## config.mk

```make
export PLATFORM = asap7
export DESIGN_NAME = jtag_tap_sync_flat
export DESIGN_NICKNAME = d
export VERILOG_FILES = /design/src/rtl/jtag_tap_sync_if.sv /design/src/rtl/jtag_tap_sync.sv /design/src/flat_wrapper.sv
export SDC_FILE = /design/constraint.sdc
export NUM_CORES = 1
export LEC_CHECK = 0
export BUFFER_PORTS_ARGS = -buffer_cell BUFx2_ASAP7_75t_R
export CORE_AREA = 1 1 17.5 17.7
export CORNER = BC
export CTS_CLUSTER_SIZE = 20
export DETAILED_ROUTE_END_ITERATION = 12
export DIE_AREA = 0 0 18.5 18.7
export MAX_ROUTING_LAYER = M5
export PLACE_DENSITY = 0.5
export SYNTH_ARGS = -nofsm -noshare
export SYNTH_HDL_FRONTEND = slang
export SYNTH_SLANG_ARGS = --single-unit
export TNS_END_PERCENT = 50
```

## constraint.sdc

```tcl
# times in ps, capacitances in fF
create_clock -name clk -period 220 [get_ports clk]
set_input_delay 44 -clock clk [delete_from_list [all_inputs] [get_ports clk]]
set_output_delay 44 -clock clk [all_outputs]
set_load 5 [all_outputs]
```

## src/rtl/jtag_tap_sync_if.sv

```systemverilog
// jtag_tap_sync_if: JTAG pad and core-side signals of the TAP controller
interface jtag_tap_sync_if #(
  parameter int IR_LEN   = 4,
  parameter int USER_LEN = 32
);
  logic                tck;
  logic                tms;
  logic                tdi;
  logic                trst_n;
  logic                tdo;
  logic                tdo_en;
  logic [3:0]          tap_state;
  logic [IR_LEN-1:0]   ir_value;
  logic [USER_LEN-1:0] user_capture_data;
  logic [USER_LEN-1:0] user_dr;
  logic                user_update;
  modport master (
    output tck, tms, tdi, trst_n, user_capture_data,
    input  tdo, tdo_en, tap_state, ir_value, user_dr, user_update
  );
  modport slave (
    input  tck, tms, tdi, trst_n, user_capture_data,
    output tdo, tdo_en, tap_state, ir_value, user_dr, user_update
  );
endinterface

```

## src/rtl/jtag_tap_sync.sv

```systemverilog
// jtag_tap_sync: oversampled IEEE 1149.1 TAP with IR, BYPASS, IDCODE and USER data register
module jtag_tap_sync #(
  parameter int          IR_LEN      = 4,
  parameter logic [31:0] IDCODE_VAL  = 32'h1000_0001,
  parameter int          USER_LEN    = 32,
  parameter int          SYNC_STAGES = 2
) (
  input logic             clk,
  input logic             rst,
  jtag_tap_sync_if.slave  jtag
);
  typedef enum logic [3:0] {
    EX2_DR = 4'h0, EX1_DR = 4'h1, SHIFT_DR = 4'h2, PAUSE_DR = 4'h3,
    SEL_IR = 4'h4, UPD_DR = 4'h5, CAP_DR   = 4'h6, SEL_DR   = 4'h7,
    EX2_IR = 4'h8, EX1_IR = 4'h9, SHIFT_IR = 4'hA, PAUSE_IR = 4'hB,
    RTI    = 4'hC, UPD_IR = 4'hD, CAP_IR   = 4'hE, TLR      = 4'hF
  } state_t;
  localparam logic [IR_LEN-1:0] IR_IDCODE = IR_LEN'(1);
  localparam logic [IR_LEN-1:0] IR_USER   = IR_IDCODE << (IR_LEN - 1);
  logic [SYNC_STAGES-1:0][3:0] sync;
  logic                        tck_s, tms_s, tdi_s, trst_s, tck_q;
  logic                        tck_rise, tck_fall;
  state_t                      state, nxt;
  logic [IR_LEN-1:0]           ir, ir_sr;
  logic [31:0]                 id_sr;
  logic [USER_LEN-1:0]         user_sr, user_dr;
  logic                        byp_sr, tdo, tdo_en, user_update;
  logic                        sel_idcode, sel_user, dr_lsb;
  assign {tck_s, tms_s, tdi_s, trst_s} = sync[SYNC_STAGES-1];
  assign tck_rise   = tck_s & ~tck_q;
  assign tck_fall   = ~tck_s & tck_q;
  assign sel_idcode = ir == IR_IDCODE;
  assign sel_user   = ir == IR_USER;
  assign dr_lsb     = sel_user ? user_sr[0] : sel_idcode ? id_sr[0] : byp_sr;
  assign jtag.tdo         = tdo;
  assign jtag.tdo_en      = tdo_en;
  assign jtag.tap_state   = state;
  assign jtag.ir_value    = ir;
  assign jtag.user_dr     = user_dr;
  assign jtag.user_update = user_update;
  // Pads idle high through external pull-ups, so the synchronizer resets to 1
  always_ff @(posedge clk) begin
    if (rst) begin
      sync  <= '1;
      tck_q <= 1'b1;
    end else begin
      sync  <= {sync[SYNC_STAGES-2:0], {jtag.tck, jtag.tms, jtag.tdi, jtag.trst_n}};
      tck_q <= tck_s;
    end
  end
  always_comb begin
    nxt = state;
    case (state)
      TLR:      nxt = tms_s ? TLR    : RTI;
      RTI:      nxt = tms_s ? SEL_DR : RTI;
      SEL_DR:   nxt = tms_s ? SEL_IR : CAP_DR;
      CAP_DR:   nxt = tms_s ? EX1_DR : SHIFT_DR;
      SHIFT_DR: nxt = tms_s ? EX1_DR : SHIFT_DR;
      EX1_DR:   nxt = tms_s ? UPD_DR : PAUSE_DR;
      PAUSE_DR: nxt = tms_s ? EX2_DR : PAUSE_DR;
      EX2_DR:   nxt = tms_s ? UPD_DR : SHIFT_DR;
      UPD_DR:   nxt = tms_s ? SEL_DR : RTI;
      SEL_IR:   nxt = tms_s ? TLR    : CAP_IR;
      CAP_IR:   nxt = tms_s ? EX1_IR : SHIFT_IR;
      SHIFT_IR: nxt = tms_s ? EX1_IR : SHIFT_IR;
      EX1_IR:   nxt = tms_s ? UPD_IR : PAUSE_IR;
      PAUSE_IR: nxt = tms_s ? EX2_IR : PAUSE_IR;
      EX2_IR:   nxt = tms_s ? UPD_IR : SHIFT_IR;
      UPD_IR:   nxt = tms_s ? SEL_DR : RTI;
      default:  nxt = TLR;
    endcase
  end
  always_ff @(posedge clk) begin
    if (rst) begin
      state       <= TLR;
      ir          <= IR_IDCODE;
      ir_sr       <= '0;
      id_sr       <= '0;
      user_sr     <= '0;
      byp_sr      <= 1'b0;
      tdo         <= 1'b0;
      tdo_en      <= 1'b0;
      user_dr     <= '0;
      user_update <= 1'b0;
    end else begin
      user_update <= 1'b0;
      if (!trst_s) begin
        state  <= TLR;
        ir     <= IR_IDCODE;
        tdo_en <= 1'b0;
      end else if (tck_rise) begin
        state  <= nxt;
        tdo_en <= (nxt == SHIFT_IR) || (nxt == SHIFT_DR);
        if (nxt == TLR) ir <= IR_IDCODE;
        if (state == CAP_IR) ir_sr <= IR_IDCODE;
        if (state == SHIFT_IR) ir_sr <= IR_LEN'({tdi_s, ir_sr} >> 1);
        if (state == CAP_DR) begin
          id_sr   <= IDCODE_VAL;
          byp_sr  <= 1'b0;
          user_sr <= jtag.user_capture_data;
        end
        // Shift-DR moves only the register selected by the active instruction
        if (state == SHIFT_DR) begin
          if (sel_user) user_sr <= USER_LEN'({tdi_s, user_sr} >> 1);
          else if (sel_idcode) id_sr <= {tdi_s, id_sr[31:1]};
          else byp_sr <= tdi_s;
        end
      end else if (tck_fall) begin
        if (state == SHIFT_IR) tdo <= ir_sr[0];
        else if (state == SHIFT_DR) tdo <= dr_lsb;
        if (state == UPD_IR) ir <= ir_sr;
        if (state == UPD_DR && sel_user) begin
          user_dr     <= user_sr;
          user_update <= 1'b1;
        end
      end
    end
  end
endmodule

```

## src/flat_wrapper.sv

```systemverilog
// flat-port wrapper written by rule: the top's interface ports become plain ports
module jtag_tap_sync_flat 
#(
  parameter int          IR_LEN      = 4,
  parameter logic [31:0] IDCODE_VAL  = 32'h1000_0001,
  parameter int          USER_LEN    = 32,
  parameter int          SYNC_STAGES = 2
)
  (clk, rst, jtag_tck, jtag_tms, jtag_tdi, jtag_trst_n, jtag_user_capture_data, jtag_tdo, jtag_tdo_en, jtag_tap_state, jtag_ir_value, jtag_user_dr, jtag_user_update);
  jtag_tap_sync_if #(.IR_LEN(IR_LEN), .USER_LEN(USER_LEN)) jtag_i ();
  input logic clk;
  input logic rst;
  input wire logic [$bits(jtag_i.tck)-1:0] jtag_tck;
  input wire logic [$bits(jtag_i.tms)-1:0] jtag_tms;
  input wire logic [$bits(jtag_i.tdi)-1:0] jtag_tdi;
  input wire logic [$bits(jtag_i.trst_n)-1:0] jtag_trst_n;
  input wire logic [$bits(jtag_i.user_capture_data)-1:0] jtag_user_capture_data;
  output wire logic [$bits(jtag_i.tdo)-1:0] jtag_tdo;
  output wire logic [$bits(jtag_i.tdo_en)-1:0] jtag_tdo_en;
  output wire logic [$bits(jtag_i.tap_state)-1:0] jtag_tap_state;
  output wire logic [$bits(jtag_i.ir_value)-1:0] jtag_ir_value;
  output wire logic [$bits(jtag_i.user_dr)-1:0] jtag_user_dr;
  output wire logic [$bits(jtag_i.user_update)-1:0] jtag_user_update;
  assign jtag_i.tck = jtag_tck;
  assign jtag_i.tms = jtag_tms;
  assign jtag_i.tdi = jtag_tdi;
  assign jtag_i.trst_n = jtag_trst_n;
  assign jtag_i.user_capture_data = jtag_user_capture_data;
  assign jtag_tdo = jtag_i.tdo;
  assign jtag_tdo_en = jtag_i.tdo_en;
  assign jtag_tap_state = jtag_i.tap_state;
  assign jtag_ir_value = jtag_i.ir_value;
  assign jtag_user_dr = jtag_i.user_dr;
  assign jtag_user_update = jtag_i.user_update;
  jtag_tap_sync #(.IR_LEN(IR_LEN), .IDCODE_VAL(IDCODE_VAL), .USER_LEN(USER_LEN), .SYNC_STAGES(SYNC_STAGES)) u_core (.clk(clk), .rst(rst), .jtag(jtag_i));
endmodule
```

==> impl_metrics.env, run 1 <==
export IMPL_status="complete, no violations"
export IMPL_grt_pass1_vias=5158
export IMPL_powerDensity_nw_per_um2=21000
export IMPL_grt_overflow=0
export IMPL_synth_warnings=1
export IMPL_crit_chain="BUFx3 -> INVx1 -> BUFx3 -> BUFx2"
export IMPL_fin_setup_tns_ps=0
export IMPL_timing_hold_ws_ps=8.18
export IMPL_ys_ff_latch=121
export IMPL_num_rows=61
export IMPL_die_y_um=18.7
export IMPL_syn_to_final_growth_pct=16.2
export IMPL_p_int_uw=1550
export IMPL_final_hold_viol_count=0
export IMPL_cts_buffer_depth=2
export IMPL_first_pass_iters=3
export IMPL_clkTransAtPathRegs_ps=12
export IMPL_grt_pass1_wl_um=2500
export IMPL_power_net_switching_uw=399
export IMPL_cts_resized_gates=0
export IMPL_grtUsageTotal=0.0722
export IMPL_drcViolationCount=0
export IMPL_root_buffer="BUFx4"
export IMPL_core_um2=271
export IMPL_crit_path_start_kind="register"
export IMPL_slowest_delay_ps=38
export IMPL_fmax_mhz=4810
export IMPL_start_util=0.294
export IMPL_p_leak_uw=0.0643
export IMPL_layout_drive_gt1_share=0.404
export IMPL_synth_nets=628
export IMPL_drv_slew=0
export IMPL_finClkSkew_ps=3.43
export IMPL_path_delay_family="buffers and inverters"
export IMPL_clk_latency_ps=61
export IMPL_ys_seq_area_frac=0.442
export IMPL_period_minus_slack_ps=208
export IMPL_synth_area_um2=79.8
export IMPL_p_comb_frac=0.026
export IMPL_multi_input_area_um2=34.5
export IMPL_tightest_slew_ps=60.5
export IMPL_period_share=0.946
export IMPL_clock_sinks=121
export IMPL_relSlewSlack=0.811
export IMPL_hold_class="in -> reg"
export IMPL_yosys_area_top_type="DFFHQNx1"
export IMPL_worstPathArrival_ps=164
export IMPL_grt_max_degree=36
export IMPL_antenna_cells=0
export IMPL_n_fill_cell=1291
export IMPL_slowest_stage="DFFHQNx1"
export IMPL_regArea_um2=35.3
export IMPL_drt_wirelength_per_cell_um=1.95
export IMPL_cp_required_ps=176
export IMPL_ios=81
export IMPL_crit_path_end_kind="primary output"
export IMPL_crit_type="reg -> out"
export IMPL_path_buf_inv=4
export IMPL_routed_wl_um=1580
export IMPL_vdd_drop_max_v=0.00838
export IMPL_first_iter_violations=133
export IMPL_cpMostUsedCell="BUFx3"
export IMPL_ant_nets=0
export IMPL_maxCapViolCount=0
export IMPL_dp_hpwl_um=1130
export IMPL_pwr_share_clk=0.544
export IMPL_seqPwrFrac=0.430
export IMPL_yosys_area_top_type_share=0.442
export IMPL_dieArea_um2=346
export IMPL_p_sw_frac=0.205
export IMPL_vias_per_cell=6.69
export IMPL_htree_num_levels=4
export IMPL_synth_cell_types=31
export IMPL_fp_dieW_um=18.5
export IMPL_crit_fanout=5
export IMPL_port_buffers=80
export IMPL_synth_cells=590
export IMPL_rsz0062_at_grt="false"
export IMPL_cts_tree="done"
export IMPL_cts_buffers=17
export IMPL_final_nets=713
export IMPL_gp_congestion=0.567
export IMPL_setup_viol=0
export IMPL_syn_mean_instance_area_um2=0.135
export IMPL_routed_via_count=5418
export IMPL_synth_area_leaders="DFFHQNx1 (44%), OA211x2 (9.9%), NAND2x1 (8.4%)"
-- cells in the mapped netlist --
cell type and n:
AND3x1 4, AND4x1 6, AND4x2 2, AOI21x1 3, BUFx4f 1, AO32x1 32
BUFx2 23, NOR2x1 9, OR4x1 6, INVx2 2, INVx1 86, DFFHQNx1 121
AO21x1 14, BUFx12f 9, NAND2x1 77, OR2x2 7, OA211x2 68, AO22x1 2
OR3x1 16, INVx8 1, AND2x2 34, AO221x1 1, AOI211x1 1, OR5x1 1
OA21x2 11, BUFx3 10, INVx4 1, OAI21x1 4, OAI22x1 30, BUFx6f 6
NAND2x2 2
-- tightest hold or removal path, delay by kind of cell --
family                 cells  cell delay, ps
buffers and inverters      2              22
AND/OR/NAND/NOR            1              15
-- cell families after synthesis --
| family | Yosys count | share of synthesized area |
|---|---|---|
| and+or+nand+nor | 164 | 0.185 |
| DFF | 121 | 0.442 |
| buffers and inverters | 139 | 0.126 |
| AOI/OAI and AO/OA | 166 | 0.248 |
-- final cells by class --
cell class / instances / area share
tap: 122 / 0.0383
timing repair buffer: 115 / 0.102
multi-input combinational: 330 / 0.372
inverter: 90 / 0.0445
clock inverter: 6 / 0.00566
clock buffer: 26 / 0.0574
sequential: 121 / 0.380
-- metrics by stage --
stage | util | cells | total power [uW] | setup WS, ps | instance area (um2)
floorplan | - | 590 | 892 | 11.3 | 79.8
global placement | 0.319 | 773 | 913 | 15.7 | 86.5
detailed placement | 0.319 | 773 | 913 | 12.8 | 86.5
CTS | 0.342 | 810 | 1960 | 9.18 | 92.8
global route | 0.342 | 810 | 1990 | 3.83 | 92.8
finish | 0.342 | 810 | 1950 | 11.9 | 92.8
-- sequential cells by signal (all words and copies together) (netlist names) --
signal,cells
u_core.id_sr,32
u_core.jtag.user_dr,32
u_core.user_sr,32
u_core.sync,8
u_core.ir_sr,4
u_core.jtag.ir_value,4
u_core.jtag.tap_state,4
u_core.byp_sr,1
u_core.jtag.tdo,1
u_core.jtag.tdo_en,1
u_core.jtag.user_update,1
u_core.tck_q,1
-- per-layer routing --
| metal | global-route usage | wire, um |
|---|---|---|
| M3 | 0.107 | 752 |
| M2 | 0.129 | 690 |
| M6 | - | 0 |
| M5 | 0.0184 | 50 |
| M7 | - | 0 |
| M4 | 0.0172 | 83 |
-- power by group through the flow --
stage / Clock (uW) / Combinational (uW) / Sequential (uW)
after global routing: 1100 / 53.5 / 837
after floorplan: 0 / 29.9 / 862
final: 1060 / 50.8 / 837
after detailed placement: 0 / 49.8 / 863
after CTS: 1070 / 51.4 / 838
after global placement: 0 / 49.8 / 863
-- final timing paths --
path | start | endpoint | slack, ps | depth (start not counted)
max | u_core.jtag.tap_state[3] | jtag_tap_state[3] | 12 | 4
min | jtag_tck | u_core.sync[3] | 8 | 3
max reg2reg | u_core.jtag.tap_state[1] | u_core.user_sr[28] | 13 | 7
min reg2reg | u_core.sync[1] | u_core.sync[5] | 31 | 1
-- timing repair --
item                       in CTS  in global routing
setup buffers                   1                  0
hold buffers                    4                  0
setup endpoints to repair       1                  0
hold endpoints to repair        4                  0
-- placed cells by master, fill, tap and decap left out, drive strengths merged, types with 6 or more instances in the layout --
| cell type | n |
|---|---|
| BUF | 141 |
| AND4 | 8 |
| OR3 | 16 |
| OR2 | 7 |
| OA21 | 11 |
| DFFHQN | 121 |
| AND2 | 34 |
| AO32 | 32 |
| AO21 | 14 |
| NAND2 | 79 |
| OAI22 | 30 |
| OR4 | 6 |
| OA211 | 68 |
| INV | 96 |
| NOR2 | 9 |
No activity file was read; power rests on OpenSTA's default activity.
==> run 2: changes to the inputs <==
Clock period 220 ps to 245 ps, I/O delays scaled along.
==> impl_metrics.env, run 2 (same netlist as run 1, synthesis figures left out) <==
export IMPL_status="complete, no violations"
export IMPL_root_buffer="BUFx4"
export IMPL_hold_class="in -> reg"
export IMPL_path_buf_inv=2
export IMPL_cts_tree="done"
export IMPL_fmax_mhz=4580
export IMPL_p_int_uw=1370
export IMPL_start_util=0.294
export IMPL_p_comb_frac=0.026
export IMPL_p_total_uw=1710
export IMPL_final_common_cell="DFFHQNx1"
export IMPL_routed_wl_um=1520
export IMPL_dr_wl_m4_um=95
export IMPL_hold_path_depth=2
export IMPL_r2r_end="u_core.id_sr[17]"
export IMPL_p_leak_uw=0.0617
export IMPL_fp_dieW_um=18.5
export IMPL_clock_sinks=121
export IMPL_ant_nets=0
export IMPL_grt_pass1_wl_um=2470
export IMPL_top_layer_used="M5"
export IMPL_syn_to_final_growth_pct=14.0
export IMPL_hold_path_end="u_core.byp_sr"
export IMPL_grtUsageTotal=0.0712
export IMPL_path_delay_family="simple AND/OR/NAND/NOR gates"
export IMPL_gp_congestion=0.550
export IMPL_rsz0062_at_grt="false"
export IMPL_worstPathArrival_ps=270
export IMPL_powerDensity_nw_per_um2=18800
export IMPL_seqPwrFrac=0.441
export IMPL_crit_path_end_kind="register"
export IMPL_cts_buffer_depth=2
export IMPL_cts_buffers=17
export IMPL_final_nets=699
export IMPL_fin_cells=795
export IMPL_final_cell_mix="DFFHQNx1 (121), BUFx2 (86), INVx1 (85)"
export IMPL_die_y_um=18.7
export IMPL_tightest_slew_ps=103
export IMPL_vias_per_cell=6.72
export IMPL_rrSetupSlack_ps=26
export IMPL_clk_latency_ps=61
export IMPL_reg2reg_from="u_core.jtag.tap_state[1]"
export IMPL_worstHoldStart="rst"
export IMPL_period_share=0.892
export IMPL_relSlewSlack=0.679
export IMPL_port_buffers=80
export IMPL_crit_fanout=32
export IMPL_rr_worst_depth=7
export IMPL_timing_hold_ws_ps=12.9
export IMPL_grt_overflow=0
export IMPL_setup_viol=0
export IMPL_fin_setup_tns_ps=0
export IMPL_drt_wirelength_per_cell_um=1.92
export IMPL_first_pass_iters=4
export IMPL_dp_cells=760
export IMPL_clkTransAtPathRegs_ps=10
export IMPL_vdd_drop_max_v=0.00686
export IMPL_final_hold_viol_count=0
export IMPL_wl_m3_um=706
export IMPL_num_rows=61
export IMPL_pwr_share_clk=0.533
export IMPL_crit_path_start_kind="register"
export IMPL_cts_resized_gates=0
export IMPL_first_iter_violations=161
export IMPL_drcViolationCount=0
export IMPL_p_sw_frac=0.196
export IMPL_htree_num_levels=4
export IMPL_grt_max_degree=58
export IMPL_power_net_switching_uw=334
export IMPL_routed_via_count=5345
export IMPL_design_area_um2=91.0
export IMPL_crit_type="reg -> reg"
export IMPL_reg_top3="u_core.id_sr: 32 flops, u_core.jtag.user_dr: 32 flops, u_core.user_sr: 32 flops"
export IMPL_antenna_cells=0
export IMPL_maxCapViolCount=0
export IMPL_ios=81
export IMPL_slowest_stage="DFFHQNx1"
export IMPL_dieArea_um2=346
export IMPL_slowest_delay_ps=53
export IMPL_placed_area_um2=85.1
export IMPL_dp_hpwl_um=1050
export IMPL_period_minus_slack_ps=219
export IMPL_crit_chain="INVx8 -> AND4x1 -> NAND2x2 -> OR2x2 -> BUFx6f -> OAI22x1 -> AND2x2"
export IMPL_layout_drive_gt1_share=0.391
export IMPL_finClkSkew_ps=3.37
export IMPL_grt_pass1_vias=5036
export IMPL_wl_m2_um=666
export IMPL_cp_required_ps=296
export IMPL_core_um2=271
export IMPL_drv_slew=0
==> run 2: changes by cell type in the layout (fill, tap and decap cells not counted) <==
cell / previous run / this run
BUFx3: 21 / 12
BUFx24: 2 / 1
BUFx6f: 10 / 5
BUFx12: 3 / 4
BUFx4f: 2 / 4
INVx5: 3 / 0
==> run 2: timing repair <==
item	in CTS	in global routing
hold endpoints to repair	4	0
setup buffers	0	0
endpoints found under the setup margin	0	0
hold buffers	4	0
==> run 2: stage by stage <==
stage | setup WS, ps | utilization
after floorplan | 36.3 | -
after global placement | 29.8 | 0.314
after detailed placement | 28.2 | 0.314
after CTS | 32.0 | 0.335
after global routing | 21.7 | 0.335
final | 26.5 | 0.335
==> run 2: how the worst max path moves through the flow <==
stage                                   startpoint                       to  slack (ps)  depth (start not counted)
after global placement     u_core.jtag.ir_value[3]          u_core.jtag.tdo          30                          7
after global routing      u_core.jtag.tap_state[1]         u_core.id_sr[10]          22                          7
after CTS                 u_core.jtag.tap_state[1]          u_core.id_sr[0]          32                          7
after detailed placement  u_core.jtag.tap_state[1]  u_core.jtag.user_dr[30]          28                          6
after floorplan            u_core.jtag.ir_value[3]  u_core.jtag.user_dr[10]          36                          8
final                     u_core.jtag.tap_state[1]         u_core.id_sr[17]          26                          7
==> run 2: cell type report <==
class                   instances  area (um2)
fillers                      1261         180
clock inverters                 3       0.219
multi-input cells             330        34.5
repair buffers                101        7.90
flip-flops and latches        121        35.3
inverters                      90        4.13
clock buffers                  28        5.35
well taps                     122        3.56
==> run 2: power by group through the flow <==
stage | clock network, uW | logic [uW] | registers (uW)
finish | 910 | 44.0 | 752
global route | 947 | 46.5 | 752
detailed placement | 0 | 43.2 | 775
global placement | 0 | 43.2 | 775
CTS | 922 | 44.7 | 752
floorplan | 0 | 26.9 | 774
==> run 2: worst reg2reg max path, delay by kind of cell, from the launching register on <==
kind / cells / stage delay, ps
and+or+nand+nor: 4 / 88
DFF: 1 / 53
AOI/OAI and AO/OA: 1 / 36
buffers and inverters: 2 / 34
==> run 2: layer usage <==
| metal | up-vias | track usage |
|---|---|---|
| M4 | 68 | 0.0187 |
| M5 | 0 | 0.0193 |
| M1 | 2167 | - |
| M6 | 0 | - |
| M3 | 254 | 0.103 |
| M2 | 2856 | 0.127 |
| M7 | - | - |
